Note: the PDK is modified. The flow below ran on ASAP7 with modified .lib files, in which the cells' delays, pin capacitances and power were randomly rescaled. The results are therefore not those of the original ASAP7. The other PDK files (.lef, .gds, wire RC) are unchanged.

$ cat config.mk
export PLATFORM = asap7
export DESIGN_NAME = lookahead_input_unit
export DESIGN_NICKNAME = d
export VERILOG_FILES = /design/src/rtl/lookahead_input_unit.sv
export SDC_FILE = /design/constraint.sdc
export NUM_CORES = 1
export LEC_CHECK = 0
export BUFFER_PORTS_ARGS = -buffer_cell BUFx3_ASAP7_75t_R
export CAP_MARGIN = 10
export CORE_ASPECT_RATIO = 2
export CORE_MARGIN = 1.5
export CORE_UTILIZATION = 55
export CORNER = TC
export DETAILED_ROUTE_END_ITERATION = 10
export GPL_TIMING_DRIVEN = 0
export PLACE_DENSITY = 0.85
export SYNTH_ARGS = -nofsm -noshare
export SYNTH_HDL_FRONTEND = slang
export SYNTH_SLANG_ARGS = --single-unit
export TC_NLDM_LIB_FILES = /design/modified/asap7sc7p5t_AO_RVT_TT_nldm_211120.lib /design/modified/asap7sc7p5t_INVBUF_RVT_TT_nldm_220122.lib /design/modified/asap7sc7p5t_OA_RVT_TT_nldm_211120.lib /design/modified/asap7sc7p5t_SIMPLE_RVT_TT_nldm_211120.lib /design/modified/asap7sc7p5t_SEQ_RVT_TT_nldm_220123.lib
$ cat constraint.sdc
# times in ps, capacitances in fF
create_clock -name clk -period 2030 [get_ports clk]
set_input_delay 0 -clock clk [delete_from_list [all_inputs] [get_ports clk]]
set_output_delay 0 -clock clk [all_outputs]
set_load 5 [all_outputs]
$ cat src/rtl/lookahead_input_unit.sv
// Router input port: flit FIFO, per-packet switch-allocator request, and
// header routing-field rewrite with the lookahead direction for the next hop.
//
// state | meaning
// IDLE  | FIFO empty, or head flit is not a header (held, no request)
// HEAD  | head flit is a header; request its route, rewrite its routing field
// BODY  | packet in flight; request locked_route while flits are present
module lookahead_input_unit #(
    parameter int DEPTH   = 4,
    parameter int COORD_W = 3,
    parameter int FLIT_W  = 34
) (
    input  logic                   clk,
    input  logic                   rst,
    input  logic [FLIT_W-1:0]      data_in,
    input  logic                   valid_in,
    output logic                   ready_out,
    output logic [2*COORD_W-1:0]   destination,
    output logic [4:0]             current_routing,
    input  logic [4:0]             next_routing,
    output logic [4:0]             request,
    input  logic                   grant,
    output logic [FLIT_W-1:0]      data_out,
    output logic                   valid_out
);

    localparam int PTR_W  = $clog2(DEPTH);
    localparam int CNT_W  = $clog2(DEPTH + 1);
    localparam int HDR_B  = FLIT_W - 1;
    localparam int TAIL_B = FLIT_W - 2;
    localparam int RT_HI  = FLIT_W - 3;
    localparam int DST_HI = FLIT_W - 8;

    typedef enum logic [1:0] {IDLE, HEAD, BODY} state_t;

    logic [FLIT_W-1:0] mem [DEPTH];
    logic [PTR_W-1:0]  wr_ptr, rd_ptr, rd_ptr_nx;
    logic [CNT_W-1:0]  count, count_nx;
    state_t            state, state_nx;
    logic [4:0]        locked_route;
    logic [FLIT_W-1:0] head_flit;
    logic              push, pop;
    logic              nxt_is_hdr;

    assign head_flit       = mem[rd_ptr];
    assign valid_out       = (count != '0);
    assign ready_out       = (count != CNT_W'(DEPTH));
    assign push            = valid_in && ready_out;
    // Grants with nothing requested are ignored rather than popping.
    assign pop             = grant && valid_out && (request != '0);
    assign current_routing = valid_out ? head_flit[RT_HI -: 5] : '0;
    assign destination     = valid_out ? head_flit[DST_HI -: 2*COORD_W] : '0;
    assign rd_ptr_nx       = pop ? rd_ptr + PTR_W'(1) : rd_ptr;

    // Request decode from the registered state; malformed routes never leak out.
    always_comb begin
        request = '0;
        case (state)
            HEAD:    request = $onehot(current_routing) ? current_routing : '0;
            BODY:    request = valid_out ? locked_route : '0;
            default: request = '0;
        endcase
    end

    // Only the header of a packet gets its routing field replaced.
    always_comb begin
        data_out = valid_out ? head_flit : '0;
        if (state == HEAD)
            data_out[RT_HI -: 5] = next_routing;
    end

    // Occupancy after this cycle's push/pop.
    always_comb begin
        case ({push, pop})
            2'b10:   count_nx = count + CNT_W'(1);
            2'b01:   count_nx = count - CNT_W'(1);
            default: count_nx = count;
        endcase
    end

    // Whether the flit at the head next cycle is a header; a flit written this
    // cycle into the next head slot has not reached the memory yet.
    always_comb begin
        if (count_nx == '0)
            nxt_is_hdr = 1'b0;
        else if (push && (wr_ptr == rd_ptr_nx))
            nxt_is_hdr = data_in[HDR_B];
        else
            nxt_is_hdr = mem[rd_ptr_nx][HDR_B];
    end

    // Next state looks ahead at the next head flit so HEAD is valid on arrival.
    always_comb begin
        state_nx = state;
        case (state)
            IDLE: state_nx = nxt_is_hdr ? HEAD : IDLE;
            HEAD: begin
                if (pop) begin
                    if (head_flit[TAIL_B]) state_nx = nxt_is_hdr ? HEAD : IDLE;
                    else                   state_nx = BODY;
                end
            end
            BODY: begin
                if (pop && head_flit[TAIL_B])
                    state_nx = nxt_is_hdr ? HEAD : IDLE;
            end
            default: state_nx = IDLE;
        endcase
    end

    // Flit storage; contents need no reset since count gates visibility.
    always_ff @(posedge clk) begin
        if (push)
            mem[wr_ptr] <= data_in;
    end

    // FIFO pointers and occupancy.
    always_ff @(posedge clk) begin
        if (rst) begin
            wr_ptr <= '0;
            rd_ptr <= '0;
            count  <= '0;
        end else begin
            if (push)
                wr_ptr <= wr_ptr + PTR_W'(1);
            rd_ptr <= rd_ptr_nx;
            count  <= count_nx;
        end
    end

    // Packet FSM and route lock taken when a multi-flit header leaves.
    always_ff @(posedge clk) begin
        if (rst) begin
            state        <= IDLE;
            locked_route <= '0;
        end else begin
            state <= state_nx;
            if (state == HEAD && pop && !head_flit[TAIL_B])
                locked_route <= request;
        end
    end

endmodule
$ cat asap7_excerpts/config.mk
# From asap7/config.mk (excerpt)
# A value set with ?= is a default, which the design's own settings replace.
export DONT_USE_CELLS          = *x1p*_ASAP7* *xp*_ASAP7*
export DONT_USE_CELLS          += SDF* ICG*
export IO_PLACER_H             ?= M4
export IO_PLACER_V             ?= M5
export MIN_ROUTING_LAYER       ?= M2
export MIN_CLK_ROUTING_LAYER   ?= M4
export MAX_ROUTING_LAYER       ?= M7
$ cat asap7_excerpts/tech.lef
# From asap7/lef/asap7_tech_1x_201209.lef (excerpt)
LAYER M2
  TYPE ROUTING ;
  DIRECTION HORIZONTAL ;
  WIDTH 0.018 ;
  PITCH 0.045 0.036 ;
END M2
LAYER M3
  TYPE ROUTING ;
  DIRECTION VERTICAL ;
  PITCH 0.036 ;
  WIDTH 0.018 ;
END M3
LAYER M4
  TYPE ROUTING ;
  DIRECTION HORIZONTAL ;
  PITCH 0.048 ;
  WIDTH 0.024 ;
END M4
LAYER M5
  TYPE ROUTING ;
  DIRECTION VERTICAL ;
  PITCH 0.048 ;
  WIDTH 0.024 ;
END M5
LAYER M6
  TYPE ROUTING ;
  DIRECTION HORIZONTAL ;
  PITCH 0.064 ;
  WIDTH 0.032 ;
END M6
LAYER M7
  TYPE ROUTING ;
  DIRECTION VERTICAL ;
  PITCH 0.064 ;
  WIDTH 0.032 ;
  TYPE ROUTING ;
  DIRECTION VERTICAL ;
END M7
# From asap7/lef/asap7sc7p5t_28_R_1x_220121a.lef (excerpt)
SITE asap7sc7p5t
  CLASS CORE ;
  SIZE 0.054 BY 0.270 ;
END asap7sc7p5t
$ cat asap7_excerpts/setRC.tcl
# From asap7/setRC.tcl (excerpt)
# Resistance in kohm and capacitance in fF, per um of wire. Final timing uses extracted values instead.
set_layer_rc -layer M2 -resistance 4.62311E-02 -capacitance 1.84542E-01
set_layer_rc -layer M3 -resistance 3.63251E-02 -capacitance 1.53955E-01
set_layer_rc -layer M4 -resistance 2.03083E-02 -capacitance 1.89434E-01
set_layer_rc -layer M5 -resistance 1.93005E-02 -capacitance 1.71593E-01
set_layer_rc -layer M6 -resistance 1.18619E-02 -capacitance 1.76146E-01
set_layer_rc -layer M7 -resistance 1.25311E-02 -capacitance 1.47030E-01
set_wire_rc -signal -resistance 3.23151E-02 -capacitance 1.73323E-01
set_wire_rc -clock -resistance 5.13971E-02 -capacitance 1.44549E-01
$ cat asap7_excerpts/modified/cells.lib
/* Modified .lib (not the original ASAP7 values) */
/* Excerpt of the modified library that the flow read. It holds, for a selection of cell families,
   the type with the most instances after synthesis (run 1). It also covers part of the worst setup
   path after layout (run 1). Delay tables are given for some arcs of that path, cut to the rows and
   columns near its slews and loads. Of an arc's conditions, only those that set its delay on the
   path are kept. The other tables are samples, cut to their first index points. Units and nominal
   conditions, the same in each file, are given once. Other cells, attributes and tables are
   omitted. */
/* /design/modified/asap7sc7p5t_AO_RVT_TT_nldm_211120.lib (modified) */
library (asap7sc7p5t_AO_RVT_TT_nldm_211120) {
  delay_model : table_lookup;
  capacitive_load_unit (1,ff);
  leakage_power_unit : "1pW";
  time_unit : "1ps";
  voltage_unit : "1V";
  input_threshold_pct_fall : 50;
  input_threshold_pct_rise : 50;
  nom_voltage : 0.7;
  output_threshold_pct_fall : 50;
  output_threshold_pct_rise : 50;
  slew_lower_threshold_pct_fall : 10;
  slew_lower_threshold_pct_rise : 10;
  slew_upper_threshold_pct_fall : 90;
  slew_upper_threshold_pct_rise : 90;
  lu_table_template (delay_template_7x7_x1) {
    variable_1 : input_net_transition;
    variable_2 : total_output_net_capacitance;
  }
  power_lut_template (power_template_7x7_x1) {
    variable_1 : input_transition_time;
    variable_2 : total_output_net_capacitance;
  }
  cell (AO21x1_ASAP7_75t_R) {
    area : 0.08748;
    leakage_power () {
      value : 81.2931;
    }
    pin (Y) {
      direction : output;
      function : "(A1 * A2) + (B)";
      internal_power () {
        related_pin : "B";
        when : "(!A1 * !A2)";
        rise_power (power_template_7x7_x1) {
          index_1 ("5, 10");
          index_2 ("0.72, 1.44, 2.88");
          values ( \
            "0.0727718, 0.0756907, 0.0780804", \
            "0.0697766, 0.0725306, 0.0750082" \
          );
        }
      }
    }
    pin (A1) {
      direction : input;
      capacitance : 0.66723;
    }
    pin (A2) {
      direction : input;
      capacitance : 0.684024;
    }
    pin (B) {
      direction : input;
      capacitance : 0.684884;
    }
  }
  cell (AOI21x1_ASAP7_75t_R) {
    area : 0.11664;
    pin (Y) {
      direction : output;
      function : "(!A1 * !B) + (!A2 * !B)";
      timing () {
        related_pin : "B";
        timing_sense : negative_unate;
        timing_type : combinational;
        when : "(A1 * !A2)";
        cell_rise (delay_template_7x7_x1) {
          index_1 ("20, 40");
          index_2 ("1.44, 2.88");
          values ( \
            "26.5262, 34.8824", \
            "34.4726, 44.5286" \
          );
        }
      }
    }
    pin (A1) {
      direction : input;
      capacitance : 1.33502;
    }
    pin (A2) {
      direction : input;
      capacitance : 1.15595;
    }
    pin (B) {
      direction : input;
      capacitance : 1.36124;
    }
  }
}
/* /design/modified/asap7sc7p5t_INVBUF_RVT_TT_nldm_220122.lib (modified) */
library (asap7sc7p5t_INVBUF_RVT_TT_nldm_211120) {
  lu_table_template (delay_template_7x7_x1) {
    variable_1 : input_net_transition;
    variable_2 : total_output_net_capacitance;
  }
  cell (BUFx2_ASAP7_75t_R) {
    area : 0.0729;
    leakage_power () {
      value : 60.0274;
    }
    pin (Y) {
      direction : output;
      function : "A";
    }
    pin (A) {
      direction : input;
      capacitance : 0.635792;
    }
  }
  cell (BUFx6f_ASAP7_75t_R) {
    area : 0.1458;
    pin (Y) {
      direction : output;
      function : "A";
      timing () {
        related_pin : "A";
        timing_sense : positive_unate;
        timing_type : combinational;
        cell_rise (delay_template_7x7_x1) {
          index_1 ("10, 20, 40");
          index_2 ("2.88, 5.76, 11.52");
          values ( \
            "22.6595, 25.9942, 31.8711", \
            "27.2212, 30.5424, 36.3949", \
            "34.1002, 37.5232, 43.4399" \
          );
        }
      }
    }
    pin (A) {
      direction : input;
      capacitance : 1.43142;
    }
  }
  cell (INVx1_ASAP7_75t_R) {
    area : 0.04374;
    leakage_power () {
      value : 19.9519;
    }
    pin (Y) {
      direction : output;
      function : "!A";
    }
    pin (A) {
      direction : input;
      capacitance : 0.898896;
    }
  }
  cell (INVx2_ASAP7_75t_R) {
    area : 0.05832;
    pin (Y) {
      direction : output;
      function : "!A";
      timing () {
        related_pin : "A";
        timing_sense : negative_unate;
        timing_type : combinational;
        cell_rise (delay_template_7x7_x1) {
          index_1 ("20, 40");
          index_2 ("1.44, 2.88");
          values ( \
            "14.0598, 18.8204", \
            "18.8835, 25.506" \
          );
        }
      }
    }
    pin (A) {
      direction : input;
      capacitance : 1.72957;
    }
  }
}
/* /design/modified/asap7sc7p5t_OA_RVT_TT_nldm_211120.lib (modified) */
library (asap7sc7p5t_OA_RVT_TT_nldm_211120) {
  lu_table_template (delay_template_7x7_x1) {
    variable_1 : input_net_transition;
    variable_2 : total_output_net_capacitance;
  }
  cell (OA211x2_ASAP7_75t_R) {
    area : 0.11664;
    leakage_power () {
      value : 69.7162;
    }
    pin (Y) {
      direction : output;
      function : "(A1 * B * C) + (A2 * B * C)";
      timing () {
        related_pin : "C";
        timing_sense : positive_unate;
        timing_type : combinational;
        when : "(A1 * A2 * B)";
        cell_fall (delay_template_7x7_x1) {
          index_1 ("40, 80");
          index_2 ("2.88, 5.76");
          values ( \
            "81.84, 91.6432", \
            "103.703, 113.524" \
          );
        }
      }
    }
    pin (A1) {
      direction : input;
      capacitance : 0.522258;
    }
    pin (A2) {
      direction : input;
      capacitance : 0.553092;
    }
    pin (B) {
      direction : input;
      capacitance : 0.421379;
    }
    pin (C) {
      direction : input;
      capacitance : 0.432766;
    }
  }
}
/* /design/modified/asap7sc7p5t_SIMPLE_RVT_TT_nldm_211120.lib (modified) */
library (asap7sc7p5t_SIMPLE_RVT_TT_nldm_211120) {
  lu_table_template (delay_template_7x7_x1) {
    variable_1 : input_net_transition;
    variable_2 : total_output_net_capacitance;
  }
  power_lut_template (power_template_7x7_x1) {
    variable_1 : input_transition_time;
    variable_2 : total_output_net_capacitance;
  }
  cell (AND2x2_ASAP7_75t_R) {
    area : 0.08748;
    leakage_power () {
      value : 61.4123;
    }
    pin (Y) {
      direction : output;
      function : "(A * B)";
    }
    pin (A) {
      direction : input;
      capacitance : 0.604158;
    }
    pin (B) {
      direction : input;
      capacitance : 0.657902;
    }
  }
  cell (AND4x1_ASAP7_75t_R) {
    area : 0.10206;
    pin (Y) {
      direction : output;
      function : "(A * B * C * D)";
      timing () {
        related_pin : "A";
        timing_sense : positive_unate;
        timing_type : combinational;
        cell_fall (delay_template_7x7_x1) {
          index_1 ("20, 40");
          index_2 ("2.88, 5.76");
          values ( \
            "39.685, 53.6046", \
            "47.0277, 61.0589" \
          );
        }
      }
    }
    pin (A) {
      direction : input;
      capacitance : 0.743275;
    }
    pin (B) {
      direction : input;
      capacitance : 0.690651;
    }
    pin (C) {
      direction : input;
      capacitance : 0.68663;
    }
    pin (D) {
      direction : input;
      capacitance : 0.709724;
    }
  }
  cell (FAx1_ASAP7_75t_R) {
    area : 0.20412;
    leakage_power () {
      value : 74.2661;
    }
    pin (CON) {
      direction : output;
      function : "(!A * !B) + (!A * !CI) + (!B * !CI)";
    }
    pin (SN) {
      direction : output;
      function : "(A * B * !CI) + (A * !B * CI) + (!A * B * CI) + (!A * !B * !CI)";
      timing () {
        related_pin : "B";
        timing_sense : non_unate;
        timing_type : combinational;
        cell_rise (delay_template_7x7_x1) {
          index_1 ("10, 20, 40");
          index_2 ("1.44, 2.88");
          values ( \
            "74.7689, 114.963", \
            "79.7064, 120.025", \
            "89.3063, 129.53" \
          );
        }
      }
    }
    pin (A) {
      direction : input;
      capacitance : 2.5212;
    }
    pin (B) {
      direction : input;
      capacitance : 2.75546;
    }
    pin (CI) {
      direction : input;
      capacitance : 2.06235;
    }
  }
  cell (NAND2x1_ASAP7_75t_R) {
    area : 0.08748;
    leakage_power () {
      value : 62.9525;
    }
    pin (Y) {
      direction : output;
      function : "(!A) + (!B)";
      timing () {
        related_pin : "A";
        timing_sense : negative_unate;
        timing_type : combinational;
        cell_rise (delay_template_7x7_x1) {
          index_1 ("5, 10, 20");
          index_2 ("0.72, 1.44");
          values ( \
            "13.2827, 17.0769", \
            "15.4784, 19.3971", \
            "20.1609, 24.0058" \
          );
        }
      }
    }
    pin (A) {
      direction : input;
      capacitance : 1.04959;
    }
    pin (B) {
      direction : input;
      capacitance : 1.04975;
    }
  }
  cell (NOR2x1_ASAP7_75t_R) {
    area : 0.08748;
    leakage_power () {
      value : 45.9552;
    }
    pin (Y) {
      direction : output;
      function : "(!A * !B)";
      timing () {
        related_pin : "A";
        timing_sense : negative_unate;
        timing_type : combinational;
        cell_rise (delay_template_7x7_x1) {
          index_1 ("5, 10, 20");
          index_2 ("0.72, 1.44");
          values ( \
            "10.1608, 13.2324", \
            "11.8069, 14.9027", \
            "14.4205, 17.8654" \
          );
        }
      }
      internal_power () {
        related_pin : "B";
        rise_power (power_template_7x7_x1) {
          index_1 ("5, 10, 20");
          index_2 ("0.72, 1.44");
          values ( \
            "0.239485, 0.244179", \
            "0.231893, 0.239114", \
            "0.226679, 0.230527" \
          );
        }
      }
    }
    pin (A) {
      direction : input;
      capacitance : 1.2517;
    }
    pin (B) {
      direction : input;
      capacitance : 1.27147;
    }
  }
  cell (OR2x2_ASAP7_75t_R) {
    area : 0.08748;
    leakage_power () {
      value : 84.1042;
    }
    pin (Y) {
      direction : output;
      function : "(A) + (B)";
    }
    pin (A) {
      direction : input;
      capacitance : 0.744874;
    }
    pin (B) {
      direction : input;
      capacitance : 0.765523;
    }
  }
  cell (OR5x1_ASAP7_75t_R) {
    area : 0.11664;
    pin (Y) {
      direction : output;
      function : "(A) + (B) + (C) + (D) + (E)";
      timing () {
        related_pin : "C";
        timing_sense : positive_unate;
        timing_type : combinational;
        cell_fall (delay_template_7x7_x1) {
          index_1 ("40, 80");
          index_2 ("0.72, 1.44, 2.88");
          values ( \
            "87.039, 94.9753, 107.599", \
            "98.1379, 106.32, 119.325" \
          );
        }
      }
    }
    pin (A) {
      direction : input;
      capacitance : 0.759492;
    }
    pin (B) {
      direction : input;
      capacitance : 0.69041;
    }
    pin (C) {
      direction : input;
      capacitance : 0.687969;
    }
    pin (D) {
      direction : input;
      capacitance : 0.688895;
    }
    pin (E) {
      direction : input;
      capacitance : 0.743738;
    }
  }
  cell (XNOR2x2_ASAP7_75t_R) {
    area : 0.16038;
    leakage_power () {
      value : 158.48;
    }
    pin (Y) {
      direction : output;
      function : "(A * B) + (!A * !B)";
      timing () {
        related_pin : "A";
        timing_sense : positive_unate;
        timing_type : combinational;
        when : "B";
        cell_rise (delay_template_7x7_x1) {
          index_1 ("5, 10");
          index_2 ("1.44, 2.88");
          values ( \
            "29.7177, 34.733", \
            "31.2845, 36.2992" \
          );
        }
      }
    }
    pin (A) {
      direction : input;
      capacitance : 1.26445;
    }
    pin (B) {
      direction : input;
      capacitance : 1.22245;
    }
  }
}
/* /design/modified/asap7sc7p5t_SEQ_RVT_TT_nldm_220123.lib (modified) */
library (asap7sc7p5t_SEQ_RVT_TT_nldm_220123) {
  lu_table_template (delay_template_7x7) {
    variable_1 : input_net_transition;
    variable_2 : total_output_net_capacitance;
  }
  power_lut_template (passive_power_template_7x1) {
    variable_1 : input_transition_time;
  }
  cell (DFFHQNx1_ASAP7_75t_R) {
    area : 0.2916;
    leakage_power () {
      value : 103.382;
    }
    pin (QN) {
      direction : output;
      function : "IQN";
      timing () {
        related_pin : "CLK";
        timing_sense : non_unate;
        timing_type : rising_edge;
        cell_fall (delay_template_7x7) {
          index_1 ("10, 20, 40");
          index_2 ("2.88, 5.76, 11.52, 23.04");
          values ( \
            "98.3066, 118.438, 151.853, 213.688", \
            "103.606, 123.742, 157.169, 218.993", \
            "112.723, 132.863, 166.314, 228.122" \
          );
        }
      }
    }
    pin (CLK) {
      direction : input;
      capacitance : 0.678872;
      internal_power () {
        when : "(!D * !QN)";
        fall_power (passive_power_template_7x1) {
          index_1 ("5, 10");
          values ( \
            "0.344302, 0.342243" \
          );
        }
      }
    }
    pin (D) {
      direction : input;
      capacitance : 0.799115;
    }
    ff (IQN,IQNN) {
      clocked_on : "CLK";
      next_state : "!D";
    }
  }
}
(results with the modified .lib)
Word-level counts from Yosys, hierarchy flattened:

Memory sizes are Yosys's and may differ from the RTL's. A register that Yosys moved wholly into a read port is not among the register bits.
Cells that the tools add are included.

* logic and storage cells: 55
* output and inout bits: 52
* bits of input ports: 43
* RAM bits: 136
* register bits after elaboration: 14
* memories: 1

* multiplexer cells: 19
* equal/unequal tests: 9
* reductions and logical operators: 13
* add/sub/neg operators: 8

Memory list
* mem: words 4, width 34, read ports 2, clocked after memory_dff 1, wr ports 1, line 36 `logic [FLIT_W-1:0] mem [DEPTH];`

Operators with widths (number)
* $mux W34: 1
* $mux W5: 4
* $mux W2: 5
* $pmux W5 S2: 1
* $logic_and A1 B1 Y1: 7
* $mux W6: 1
* $pmux W2 S3: 1
* $pmux W3 S2: 1
* $mux W1: 5
* $reduce_bool A5 Y1: 1
* $add A1 B1 Y2: 2
* $add A2 B1 Y2 const B: 2
* $eq A2 B1 Y1 const B: 2
* $eq A2 B2 Y1 const B: 2
* $ne A2 B2 Y1 const B: 2
* $add A2 B2 Y3: 1
* $add A3 B1 Y3: 1
* $add A3 B1 Y3 const B: 1
* $eq A3 B1 Y1 const B: 1
* $logic_not A3 Y1: 1
* $ne A3 B3 Y1 const B: 1
* $reduce_bool A3 Y1: 1
* $sub A3 B1 Y3 const B: 1
* $eq A2 B2 Y1: 1
* 3 further kinds: 3

Depth between registers and ports, before layout:

Gate-level depths: netlist (run 1).

* word-level depth: 19
* mapped depth: 19
* depth with buffers taken out: 15

Least setup slack after synthesis (run 1):

Ideal clock, no wire load.

* path kind: register to register
* start point: reg count[1]
* end point: reg state[0]
* slack: 1054.5 ps
* library setup time: 33.9 ps
* required time: 1996.1 ps
* buffers on the path: 2
* arrival time: 941.6 ps
* clock period less this slack: 975.5 ps
* cell stages (with the launch flop): 18
* cell sequence: DFFHQNx1 AND3x4 INVx2 BUFx6f OA21x2 BUFx6f INVx1 FAx1 INVx1 AND4x1 AND2x2 AOI221x1 INVx2 OA31x2 OR5x1 AND4x1 AO32x1 OA21x2

* longest elaborated chain between the ends: 19
* elaborated cells on any way between the ends: 36
* classes of those cells: 6 x add/sub; 7 x eq/ne; 13 x mux; 9 x reduce/logical; 1 x memory

Ends and longest elaborated chain
* from (decl): line 38 `logic [CNT_W-1:0] count, count_nx;`
* from (signal assigned): line 127 `count <= count_nx;`
* $reduce_bool A3 Y1 *: line 46 `assign valid_out = (count != '0);`
* $mux W5 *: line 51 `assign current_routing = valid_out ? head_flit[RT_HI -: 5] : '0;`
* named net current_routing[1]: line 19 `output logic [4:0] current_routing,`
* $add A1 B1 Y2 (implied by the code) *: line 59 `HEAD: request = $onehot(current_routing) ? current_routing : '0;`
* $add A2 B2 Y3 (implied by the code) *: line 59
* $add A3 B1 Y3 (implied by the code) *: line 59
* $eq A3 B1 Y1 *: line 59
* $mux W5 *: line 59
* $pmux W5 S2 *: line 58 `case (state)`
* named net request[0]: line 21 `output logic [4:0] request,`
* $reduce_bool A5 Y1 *: line 50 `assign pop = grant && valid_out && (request != '0);`
* $logic_and A1 B1 Y1 *: line 50
* branches (longest 9 deep; another with $mem_v2 Z4 W34)
* to (signal assigned): line 137 `state <= state_nx;`
* to (decl): line 39 `state_t state, state_nx;`

Mark *: on every way through the listed nets, which the timed path passes. The select of a mux whose other input is x is not followed.
A chain may end at the register's enable or synchronous reset.

Worst setup path after layout (run 1):

* start point: reg count[1]
* end point: reg state[0]

* longest elaborated chain between the ends: 19
* elaborated cells on any way between the ends: 36
* classes of those cells: 6 x add/sub; 7 x eq/ne; 13 x mux; 9 x reduce/logical; 1 x memory

Ends and longest elaborated chain
* branches (longest 19 deep; another with $mem_v2 Z4 W34)

Several ways; the timed one is not identified. The select of a mux whose other input is x is not followed.

The excerpt's cells in the synthesized netlist (run 1):

Instances and area
* DFFHQNx1: number 150, total area 43.740 um^2
* AO21x1: number 148, total area 12.947 um^2
* NOR2x1: number 144, total area 12.597 um^2
* INVx1: number 82, total area 3.587 um^2
* NAND2x1: number 74, total area 6.474 um^2
* OA211x2: number 72, total area 8.398 um^2
* BUFx2: number 67, total area 4.884 um^2
* AND2x2: number 15, total area 1.312 um^2
* OR2x2: number 9, total area 0.787 um^2
* AND4x1: number 6, total area 0.612 um^2
* XNOR2x2: number 5, total area 0.802 um^2
* BUFx6f: number 5, total area 0.729 um^2
* AOI21x1: number 3, total area 0.350 um^2
* OR5x1: number 3, total area 0.350 um^2
* INVx2: number 2, total area 0.117 um^2
* FAx1: number 1, total area 0.204 um^2
* other types (25): number 101, total area 12.364 um^2
* total: number 887, total area 110.254 um^2

Cell delays on the worst setup path of the routed design (run 1):

Loads are pin plus wire capacitance. Wire resistance can move a delay away from a plain table lookup.

* path kind: register to register
* clock arrival at the launching flip-flop: 132.4 ps

Arc by arc
* DFFHQNx1: arc CLK -> QN, edges rise -> fall, wire delay to the input 0.0 ps, input transition 26.6 ps, fanout 6, load capacitance 6.58 fF, arc delay 131.0 ps, output arrival 263.4 ps
* AND3x4: arc C -> Y, edges fall -> fall, wire delay to the input 1.1 ps, input transition 97.8 ps, fanout 6, load capacitance 8.18 fF, arc delay 92.6 ps, output arrival 357.1 ps
* INVx2: arc A -> Y, edges fall -> rise, wire delay to the input 2.2 ps, input transition 36.3 ps, fanout 2, load capacitance 2.19 fF, arc delay 21.2 ps, output arrival 380.5 ps
* BUFx6f: arc A -> Y, edges rise -> rise, wire delay to the input 0.2 ps, input transition 24.4 ps, fanout 10, load capacitance 10.93 fF, arc delay 36.5 ps, output arrival 417.1 ps
* OA21x2: arc B -> Y, edges rise -> rise, wire delay to the input 1.6 ps, input transition 30.3 ps, fanout 1, load capacitance 1.58 fF, arc delay 42.0 ps, output arrival 460.8 ps
* BUFx6f: arc A -> Y, edges rise -> rise, wire delay to the input 0.1 ps, input transition 19.8 ps, fanout 5, load capacitance 4.72 fF, arc delay 29.1 ps, output arrival 490.0 ps
* INVx1: arc A -> Y, edges rise -> fall, wire delay to the input 0.1 ps, input transition 16.0 ps, fanout 1, load capacitance 2.85 fF, arc delay 21.3 ps, output arrival 511.5 ps
* FAx1: arc B -> SN, edges fall -> rise, wire delay to the input 0.2 ps, input transition 29.2 ps, fanout 2, load capacitance 1.76 fF, arc delay 93.0 ps, output arrival 604.7 ps
* INVx1: arc A -> Y, edges rise -> fall, wire delay to the input 0.1 ps, input transition 98.2 ps, fanout 1, load capacitance 0.80 fF, arc delay 24.5 ps, output arrival 629.2 ps
* AND4x1: arc A -> Y, edges fall -> fall, wire delay to the input 0.1 ps, input transition 29.4 ps, fanout 6, load capacitance 4.12 fF, arc delay 48.9 ps, output arrival 678.2 ps
* OA211x2: arc C -> Y, edges fall -> fall, wire delay to the input 0.6 ps, input transition 48.0 ps, fanout 2, load capacitance 3.14 fF, arc delay 86.9 ps, output arrival 765.6 ps
* OR4x1: arc B -> Y, edges fall -> fall, wire delay to the input 0.5 ps, input transition 33.1 ps, fanout 4, load capacitance 4.01 fF, arc delay 96.4 ps, output arrival 862.5 ps
* OR5x1: arc C -> Y, edges fall -> fall, wire delay to the input 0.7 ps, input transition 65.9 ps, fanout 1, load capacitance 0.78 fF, arc delay 94.9 ps, output arrival 958.1 ps
* AND5x1: arc E -> Y, edges fall -> fall, wire delay to the input 0.1 ps, input transition 29.6 ps, fanout 1, load capacitance 1.73 fF, arc delay 52.0 ps, output arrival 1010.2 ps
* AOI21x1: arc B -> Y, edges fall -> rise, wire delay to the input 0.2 ps, input transition 23.9 ps, fanout 2, load capacitance 1.80 fF, arc delay 30.2 ps, output arrival 1040.6 ps
* AO32x1: arc B1 -> Y, edges rise -> rise, wire delay to the input 0.1 ps, input transition 37.4 ps, fanout 1, load capacitance 0.71 fF, arc delay 47.8 ps, output arrival 1088.5 ps
* OA21x2: arc A2 -> Y, edges rise -> rise, wire delay to the input 0.1 ps, input transition 21.7 ps, fanout 1, load capacitance 0.96 fF, arc delay 36.9 ps, output arrival 1125.4 ps

* arrival time: 1125.5 ps
* required time: 2140.2 ps
* slack: 1014.7 ps

(results with the modified .lib)
==> run metrics, run 1 <==
fin crit share 50.0%; FF-to-FF Start count[1]$_SDFF_PP0_; clk sinks 150; largest net degree at the start of global routing 17; R2R setup slack 1015 ps; total gr overflow 0; status complete, no violations; Buffers on Ports 94; CTS buffer count 17; gpl congestion 0.556; first-pass GRT wire length 4330 um; maxcap violations 0; leading area contributor after synthesis DFFHQNx1; Worst EP required 2140 ps; cell area after synthesis 110 um2; worst reg2reg endpoint state[0]$_SDFFE_PP0P_; share of cells above drive strength 1 45.8%; Area growth, synth to finish 30.3%; grt peak-use layer M3; initial core utilization 56.0%; gate count after technology mapping 887; Worst Path Arrival 1126 ps; final setup vio count 0; WS Path Type reg -> reg; WL per Instance 2.06 um; Die H 23.0 um; Hold WC Path Type in -> reg; core area 197 um2; PwrDens 2490 nW/um2; commonest cells after routing, fill and taps aside BUFx2, DFFHQNx1, AO21x1; vias 9153; drc violations 0; Synth Flop Type DFFHQNx1; total wire length 2810 um; Detailed Place HPWL 1880 um; TritonCTS clock tree built; register area share after synthesis 39.7%; setup tns final 0 ps; Initial DRC Count 144; Fillers 865; YS warnings 1; Die X 13.0 um; # IOs 95; FMAX 985 MHz; Avg Inst Size Synth 0.124 um2; CP endpoint kind flop; Yosys cell types 41; # diodes 0; Syn Nets 931; Post-CTS Resized 0; gr usage total 11.4%; Critical Path Start count[1]$_SDFF_PP0_; Worst-Margin Slew 116 ps; startpoint types flop; CTS max path bufs 2; M3 Use GR 28.0%; drt pass-1 iters 4; Rel. slew slack 63.9%; antenna-violating nets left 0; commonest non-fill, non-tap cell in the layout BUFx2; Hold Buf Count CTS 200; r2r worst-path depth 16; Worst IR Drop VDD 0.926 mV; final slew viol count 0; CTS root buf BUFx4; global-route M4 utilization 2.69%; main area contributors after synthesis DFFHQNx1, AO21x1, NOR2x1; share of the synthesized area in the top cell type 39.7%; via/cell ratio 6.73; H-tree levels 4; RSZ-0062 raised after global routing no; skew final 10.2 ps; worst setup path end state[0]$_SDFFE_PP0P_; total power 0.358 mW; Post-CTS Setup Inserts 0; Final Critical Period 1015 ps; Skew-Pair Late Insertion Delay 136 ps; Final Hold Viols 0; ys async rst share 0%; Static Leak 62.9 nW; clock slew at reported path FFs 28 ps; M2 usage 20.2%; Yosys reg bits 150; vias in the first global route 8780; CP max FO 10; full die area 300 um2; FP Rows 73; Final nets 1246
==> state kept, by name, indices dropped and copies added (netlist names) <==
| register | flops |
|---|---|
| locked_route | 5 |
| rd_ptr | 2 |
| wr_ptr | 2 |
| count | 3 |
| mem | 136 |
| state | 2 |
==> per-layer routing <==
metal / wire (um) / vias to the layer above
M7: 0 / -
M6: 0 / 0
M5: 99 / 0
M4: 251 / 101
M3: 1630 / 627
M2: 826 / 4841
M1: - / 3584
==> power breakdown <==
| group | switching, mW | internal, mW | total, mW |
|---|---|---|---|
| sequential | 0.0309 | 0.0859 | 0.117 |
| clock | 0.0473 | 0.0446 | 0.0919 |
| combinational | 0.0831 | 0.0660 | 0.149 |
| total | 0.161 | 0.197 | 0.358 |
==> critical path: stages (launching register included) <==
cell,delay [ps]
DFFHQNx1,131
AND3x4,93
INVx2,21
BUFx6f,36
OA21x2,42
BUFx6f,29
INVx1,21
FAx1,93
INVx1,24
AND4x1,49
OA211x2,87
OR4x1,96
OR5x1,95
AND5x1,52
AOI21x1,30
AO32x1,48
OA21x2,37
==> cell families (layout without fill, tap and decap cells) <==
logic type / after synthesis / count (layout) / synth area share (%)
compound gates: 284 / 284 / 26.7
xor+xnor: 6 / 6 / 0.873
fa+ha+maj: 1 / 1 / 0.185
buf+inv: 162 / 490 / 9.26
flops: 150 / 150 / 39.7
simple gates: 284 / 284 / 23.3
==> metrics by stage <==
step / area [um2] / std cells / hold WS, ps / util, % / worst slack [ps]
global route: 144 / 1361 / 0.491 / 73.0 / 978
finish: 144 / 1361 / 4.01 / 73.0 / 1015
CTS: 144 / 1359 / 0.132 / 72.9 / 1024
detailed placement: 123 / 1127 / 31.7 / 62.3 / 1027
global placement: 123 / 1127 / 31.8 / 62.3 / 1035
floorplan: 110 / 887 / -7.26 / - / 1055
==> Yosys cell counts, types with 3 or more instances <==
cell type	count
AND2x2	15
AND3x1	13
AND4x1	6
AO211x2	4
AO21x1	148
AO32x1	4
AOI211x1	5
AOI21x1	3
BUFx2	67
BUFx6f	5
DFFHQNx1	150
INVx1	82
NAND2x1	74
NOR2x1	144
OA211x2	72
OA21x2	36
OAI21x1	3
OR2x2	9
OR3x1	7
OR4x1	4
OR5x1	3
XNOR2x2	5
==> worst min path at each step <==
stage / from / endpoint / depth (start not counted) / slack [ps]
after floorplan: rst / state[1]$_SDFFE_PP0P_ / 1 / -7
after global placement: rst / state[1]$_SDFFE_PP0P_ / 2 / 32
after detailed placement: rst / state[1]$_SDFFE_PP0P_ / 2 / 32
after CTS: data_in[24] / mem[3][24]$_DFFE_PP_ / 6 / 0.1
after global routing: data_in[0] / mem[0][0]$_DFFE_PP_ / 6 / 0.5
final: data_in[29] / mem[1][29]$_DFFE_PP_ / 6 / 4
==> cell type report <==
cell class	count	area [um2]	area share, %
plain buffers	77	6.43	4.47
clock buffers	26	5.73	3.99
clock inverters	6	0.496	0.345
inverters	85	3.78	2.63
multi-input cells	575	56.3	39.2
flip-flops and latches	150	43.7	30.4
well taps	146	4.26	2.96
repair buffers	296	22.9	16.0
(Power assumes the default switching activity.)
==> run 2, diff against run 1 <==
--- a/config.mk
+++ b/config.mk
@@ -9,11 +9,11 @@
 export CAP_MARGIN = 10
 export CORE_ASPECT_RATIO = 2
 export CORE_MARGIN = 1.5
-export CORE_UTILIZATION = 55
+export CORE_UTILIZATION = 54
 export CORNER = TC
 export DETAILED_ROUTE_END_ITERATION = 10
 export GPL_TIMING_DRIVEN = 0
-export PLACE_DENSITY = 0.85
+export PLACE_DENSITY = 0.87
 export SYNTH_ARGS = -nofsm -noshare
 export SYNTH_HDL_FRONTEND = slang
 export SYNTH_SLANG_ARGS = --single-unit
==> constraint.sdc (replaced) <==
# times in ps, capacitances in fF
create_clock -name clk -period 889 [get_ports clk]
set_input_delay 0 -clock clk [delete_from_list [all_inputs] [get_ports clk]]
set_output_delay 0 -clock clk [all_outputs]
set_load 5 [all_outputs]
(results with the modified .lib)
==> run metrics, run 2 (synthesis results as in run 1) <==
first-pass GRT wire length 4450 um (was 4330 um); # diodes 0 (unchanged); gr usage total 11.6% (was 11.4%); Initial DRC Count 87 (was 144); Worst-Margin Slew 116 ps (about the same); Skew-Pair Late Insertion Delay 133 ps (was 136 ps); Hold WC Path Type in -> reg (unchanged); CTS buffer count 17 (unchanged); max reg flops 136 (unchanged); gpl congestion 0.551 (was 0.556); post-route cell area 145 um2 (was 144 um2); maxcap violations 0 (unchanged); Die X 13.1 um (was 13.0 um); total wire length 2860 um (was 2810 um); full die area 304 um2 (was 300 um2); Buffers on Ports 94 (unchanged); clock slew at reported path FFs 27 ps (was 28 ps); WS Path Type reg -> reg (unchanged); fin crit share 104% (was 50.0%); Final Critical Period 923 ps (was 1015 ps); largest net degree at the start of global routing 17 (unchanged); CTS max path bufs 2 (unchanged); Rel. slew slack 63.8% (was 63.9%); final slew viol count 0 (unchanged); vias in the first global route 9059 (was 8780); Static Leak 64.9 nW (was 62.9 nW); Detailed Place HPWL 1870 um (was 1880 um); Regs by FF count mem: 136 flops, locked_route: 5 flops, count: 3 flops (unchanged); CTS root buf BUFx4 (unchanged); Switch Pwr 0.366 mW (was 0.161 mW); internal power 0.450 mW (was 0.197 mW); final setup vio count 6 (was 0); commonest cells after routing, fill and taps aside BUFx2, DFFHQNx1, AO21x1 (unchanged); Clk pwr share 25.0% (was 25.7%); Final Hold Viols 0 (unchanged); sequential power share 32.7% (about the same); Final nets 1259 (was 1246); antenna-violating nets left 0 (unchanged); PwrDens 5620 nW/um2 (was 2490 nW/um2); Worst IR Drop VDD 2.23 mV (was 0.926 mV); crit path cell chain BUFx12 > BUFx12f > NAND2x1 > OA211x2 > OA21x2 > INVx4 > FAx1 > INVx1 > AND4x2 > AO32x1 > OR4x1 > OR5x1 > AND5x1 > AOI21x1 > AO32x1 > OA21x2 (was AND3x4 > INVx2 > BUFx6f > OA21x2 > BUFx6f > INVx1 > FAx1 > INVx1 > AND4x1 > OA211x2 > OR4x1 > OR5x1 > AND5x1 > AOI21x1 > AO32x1 > OA21x2); slowest stage delay, CP 97 ps (was 131 ps); core area 201 um2 (was 197 um2); CP endpoint kind flop (unchanged); Crit path buffers/inverters 4 (was 5); clk sinks 150 (unchanged); failing checks setup timing; Worst EP required 1000 ps (was 2140 ps); share of cells above drive strength 1 46.9% (was 45.8%); FP Rows 74 (was 73); # IOs 95 (unchanged); Die H 23.2 um (was 23.0 um); initial core utilization 54.9% (was 56.0%); Placed Instance Area 123 um2 (about the same); drt pass-1 iters 4 (unchanged); status finished with violations (was complete, no violations); R2R setup slack -34 ps (was 1015 ps); FMAX 1080 MHz (was 985 MHz); CP delay by family, top compound AO/OA/AOI/OAI gates (was simple AND/OR/NAND/NOR gates); Worst Path Arrival 1034 ps (was 1126 ps); Comb pwr share 42.3% (was 41.7%); via/cell ratio 6.77 (was 6.73); commonest non-fill, non-tap cell in the layout BUFx2 (unchanged); total gr overflow 0 (unchanged); CP max FO 10 (unchanged); Setup WS pre-CTS -73.3 ps (was 1027 ps); worst setup margin -33.7 ps (was 1015 ps); Top reg by flops mem (unchanged); CP max stage cell DFFHQNx1 (unchanged); skew final 8.88 ps (was 10.2 ps); RSZ-0062 raised after global routing yes (was no); H-tree levels 4 (unchanged); WL per Instance 2.08 um (was 2.06 um); Area growth, synth to finish 31.7% (was 30.3%); drc violations 0 (unchanged); Sw Share 44.8% (was 45.1%); TritonCTS clock tree built (unchanged); vias 9308 (was 9153); startpoint types flop (unchanged)
[run 2: final timing paths]
path                        start                     to  depth (start not counted)
min                   data_in[20]   mem[3][20]$_DFFE_PP_                          6
min reg2reg  mem[2][31]$_DFFE_PP_   mem[2][31]$_DFFE_PP_                          2
max reg2reg  rd_ptr[0]$_SDFF_PP0_  state[0]$_SDFFE_PP0P_                         16
max          rd_ptr[0]$_SDFF_PP0_  state[0]$_SDFFE_PP0P_                         16
[run 2: worst min-delay path, cell delays in order]
cell	delay, ps
BUFx2	21
BUFx2	25
BUFx2	25
BUFx3	23
BUFx2	31
AO21x1	36
[run 2: stage by stage]
| step | instances | total power, mW | utilization [%] | setup TNS (ps) | hold WS, ps |
|---|---|---|---|---|---|
| 6_report | 1375 | 0.816 | 72.3 | -87.2 | 2.30 |
| 5_1_grt | 1375 | 0.840 | 72.3 | -203 | 0.292 |
| 4_1_cts | 1369 | 0.805 | 72.0 | -38.3 | 0.0722 |
| 3_5_place_dp | 1129 | 0.580 | 61.3 | -268 | 31.5 |
| 3_3_place_gp | 1129 | 0.575 | 61.3 | -208 | 31.8 |
| 2_1_floorplan | 887 | 0.523 | - | -66.2 | -7.26 |
[run 2: power by group through the flow]
stage / clock, mW / combinational, mW / sequential, mW
finish: 0.204 / 0.345 / 0.266
detailed placement: 0 / 0.310 / 0.270
floorplan: 0 / 0.258 / 0.265
global route: 0.209 / 0.361 / 0.271
global placement: 0 / 0.307 / 0.269
CTS: 0.202 / 0.338 / 0.265
[run 2: area by class of cell]
cell class	count	area [um2]
plain buffers	73	6.05
clock buffers	29	5.86
clock inverters	2	0.190
fillers	885	55.5
inverters	85	3.86
multi-input cells	575	56.5
flip-flops and latches	150	43.8
well taps	148	4.32
repair buffers	313	24.7
[run 2: what timing repair did]
item / CTS / global route
setup buffers: 24 / 4
pin swaps: 25 / 25
hold endpoints to repair: 149 / 4
hold buffers: 187 / 2
setup endpoints to repair: 8 / 9
cloned: 1 / 1
gates resized for setup: 4 / 3
[run 2: layer usage]
metal  global-route usage, %  share of wire [%]  routed length [um]
M6                         0                  0                   0
M3                      28.5                 58                1660
M7                         0                  0                   0
M2                      20.3                 29                 829
M5                      3.01                3.3                  93
M4                      3.34                9.7                 277
==> run 3, diff against run 2 <==
--- a/config.mk
+++ b/config.mk
@@ -7,7 +7,7 @@
 export LEC_CHECK = 0
 export BUFFER_PORTS_ARGS = -buffer_cell BUFx3_ASAP7_75t_R
 export CAP_MARGIN = 10
-export CORE_ASPECT_RATIO = 2
+export CORE_ASPECT_RATIO = 0.9
 export CORE_MARGIN = 1.5
 export CORE_UTILIZATION = 54
 export CORNER = TC
(results with the modified .lib)
==> run metrics, run 3 (synthesis results as in run 1) <==
Buffers on Ports 94 (unchanged); # IOs 95 (unchanged); Final nets 1253 (was 1259); RSZ-0062 raised after global routing yes (unchanged); WS Path Type reg -> reg (unchanged); Worst EP required 997 ps (was 1000 ps); Final Critical Period 937 ps (was 923 ps); setup tns final -173 ps (was -87.2 ps); crit path cell chain BUFx12 > BUFx12f > NAND2x2 > OA211x2 > OA21x2 > INVx4 > FAx1 > INVx1 > AND4x2 > OA211x2 > OR4x1 > OR5x1 > AND5x1 > AOI21x1 > AO32x1 > OA21x2 (was BUFx12 > BUFx12f > NAND2x1 > OA211x2 > OA21x2 > INVx4 > FAx1 > INVx1 > AND4x2 > AO32x1 > OR4x1 > OR5x1 > AND5x1 > AOI21x1 > AO32x1 > OA21x2); vias 9178 (was 9308); grt peak-use layer M2 (was M3); final slew viol count 0 (unchanged); PwrDens 5620 nW/um2 (about the same); M3 Use GR 22.2% (was 28.5%); Fillers 864 (was 885); first-pass GRT wire length 4200 um (was 4450 um); worst setup margin -48.4 ps (was -33.7 ps); max reg flops 136 (unchanged); H-tree levels 4 (unchanged); total wire length 2670 um (was 2860 um); status finished with violations (unchanged); Area growth, synth to finish 29.5% (was 31.7%); Crit path buffers/inverters 4 (unchanged); Top reg by flops mem (unchanged); Die X 18.1 um (was 13.1 um); initial core utilization 55.5% (was 54.9%); gr usage total 10.8% (was 11.6%); full die area 299 um2 (was 304 um2); maxcap violations 0 (unchanged); CTS max path bufs 2 (unchanged); commonest non-fill, non-tap cell in the layout BUFx2 (unchanged); Worst Path Arrival 1046 ps (was 1034 ps); startpoint types flop (unchanged); CTS root buf BUFx4 (unchanged); Rel. slew slack 63.0% (was 63.8%); share of cells above drive strength 1 46.6% (was 46.9%); commonest cells after routing, fill and taps aside BUFx2, DFFHQNx1, AO21x1 (unchanged); Hold WC Path Type in -> reg (unchanged); slowest stage delay, CP 98 ps (was 97 ps); TritonCTS clock tree built (unchanged); via/cell ratio 6.96 (was 6.77); area of the multi-input gates 56.5 um2 (unchanged); hold_ws 2.81 ps (was 2.30 ps); CP max FO 6 (was 10); total gr overflow 0 (unchanged); FP Rows 49 (was 74); core area 199 um2 (was 201 um2); # diodes 0 (unchanged); largest net degree at the start of global routing 17 (unchanged); global-route M4 utilization 2.34% (was 3.34%); drc violations 0 (unchanged); Util after Layout 71.9% (was 72.3%); Static Leak 64.1 nW (was 64.9 nW); total power 0.803 mW (was 0.816 mW); Worst-Margin Slew 118 ps (was 116 ps); CP endpoint kind flop (unchanged); CP max stage cell FAx1 (was DFFHQNx1); clk sinks 150 (unchanged); skew final 11.1 ps (was 8.88 ps); Skew-Pair Late Insertion Delay 134 ps (was 133 ps); drt pass-1 iters 4 (unchanged); Worst IR Drop VDD 2.10 mV (was 2.23 mV); FMAX 1070 MHz (was 1080 MHz); vias in the first global route 8487 (was 9059); WL per Instance 2.03 um (was 2.08 um); Initial DRC Count 133 (was 87); gpl congestion 0.567 (was 0.551); failing checks setup timing (unchanged); final setup vio count 8 (was 6); Final Hold Viols 0 (unchanged); Detailed Place HPWL 1670 um (was 1870 um); Regs by FF count mem: 136 flops, locked_route: 5 flops, count: 3 flops (unchanged); clock slew at reported path FFs 26 ps (was 27 ps); CP delay by family, top compound AO/OA/AOI/OAI gates (unchanged); fin crit share 105% (was 104%); Sequential Area 43.8 um2 (unchanged); M2 usage 24.7% (was 20.3%); CTS buffer count 17 (unchanged); antenna-violating nets left 0 (unchanged); Die H 16.6 um (was 23.2 um)
-- run 3: cell count changes in the layout (fill, tap and decap cells not counted), moves of 2 or more --
cell / change
INVx6: +2
BUFx6f: -2
BUFx16f: -2
BUFx3: -4
BUFx2: -3
-- run 3: path summary, 6_finish.rpt --
path,startpoint,endpoint,slack [ps],cells after the start
worst max register to register,rd_ptr[0]$_SDFF_PP0_,state[0]$_SDFFE_PP0P_,-48,16
worst min register to register,mem[0][31]$_DFFE_PP_,mem[0][31]$_DFFE_PP_,120,2
worst max-delay path,rd_ptr[0]$_SDFF_PP0_,state[0]$_SDFFE_PP0P_,-48,16
worst min-delay path,data_in[29],mem[2][29]$_DFFE_PP_,3,6
-- run 3: power breakdown --
part | switching [mW] | internal, mW | total (mW)
sequential | 0.0701 | 0.196 | 0.266
combinational | 0.191 | 0.153 | 0.344
clock | 0.107 | 0.0860 | 0.193
total | 0.368 | 0.435 | 0.803
-- run 3: area by class of cell --
class | count | area share [%]
buffer | 73 | 4.24
clock buffer | 23 | 3.31
clock inverter | 7 | 0.623
inverter | 85 | 2.71
multi-input combinational | 575 | 39.5
sequential | 150 | 30.6
tap | 98 | 2.00
timing repair buffer | 307 | 16.9
-- run 3: repair_timing --
action | CTS | global route
setup buffers | 21 | 3
setup endpoints to repair | 8 | 9
gates cloned | 1 | 2
hold endpoints to repair | 150 | 4
pin swaps | 15 | 16
gates resized for setup | 3 | 3
hold buffers | 184 | 2
-- run 3: tightest hold or removal path, stage by stage --
cell and delay [ps]:
BUFx2 21, BUFx2 25, BUFx2 25, BUFx3 23, BUFx2 30, AO21x1 36
-- run 3: per-stage QoR --
stage	setup slack (ps)	cell area, um2	std cells
global placement	-68.8	122	1079
floorplan	-40.9	110	887
global route	-63.8	143	1318
CTS	-22.6	142	1312
finish	-48.4	143	1318
detailed placement	-74.7	122	1079
-- run 3: routing by layer --
layer	vias to the layer above	routed length, um
M7	-	0
M6	0	4
M5	2	77
M4	93	306
M3	666	1340
M2	4821	944
M1	3596	-
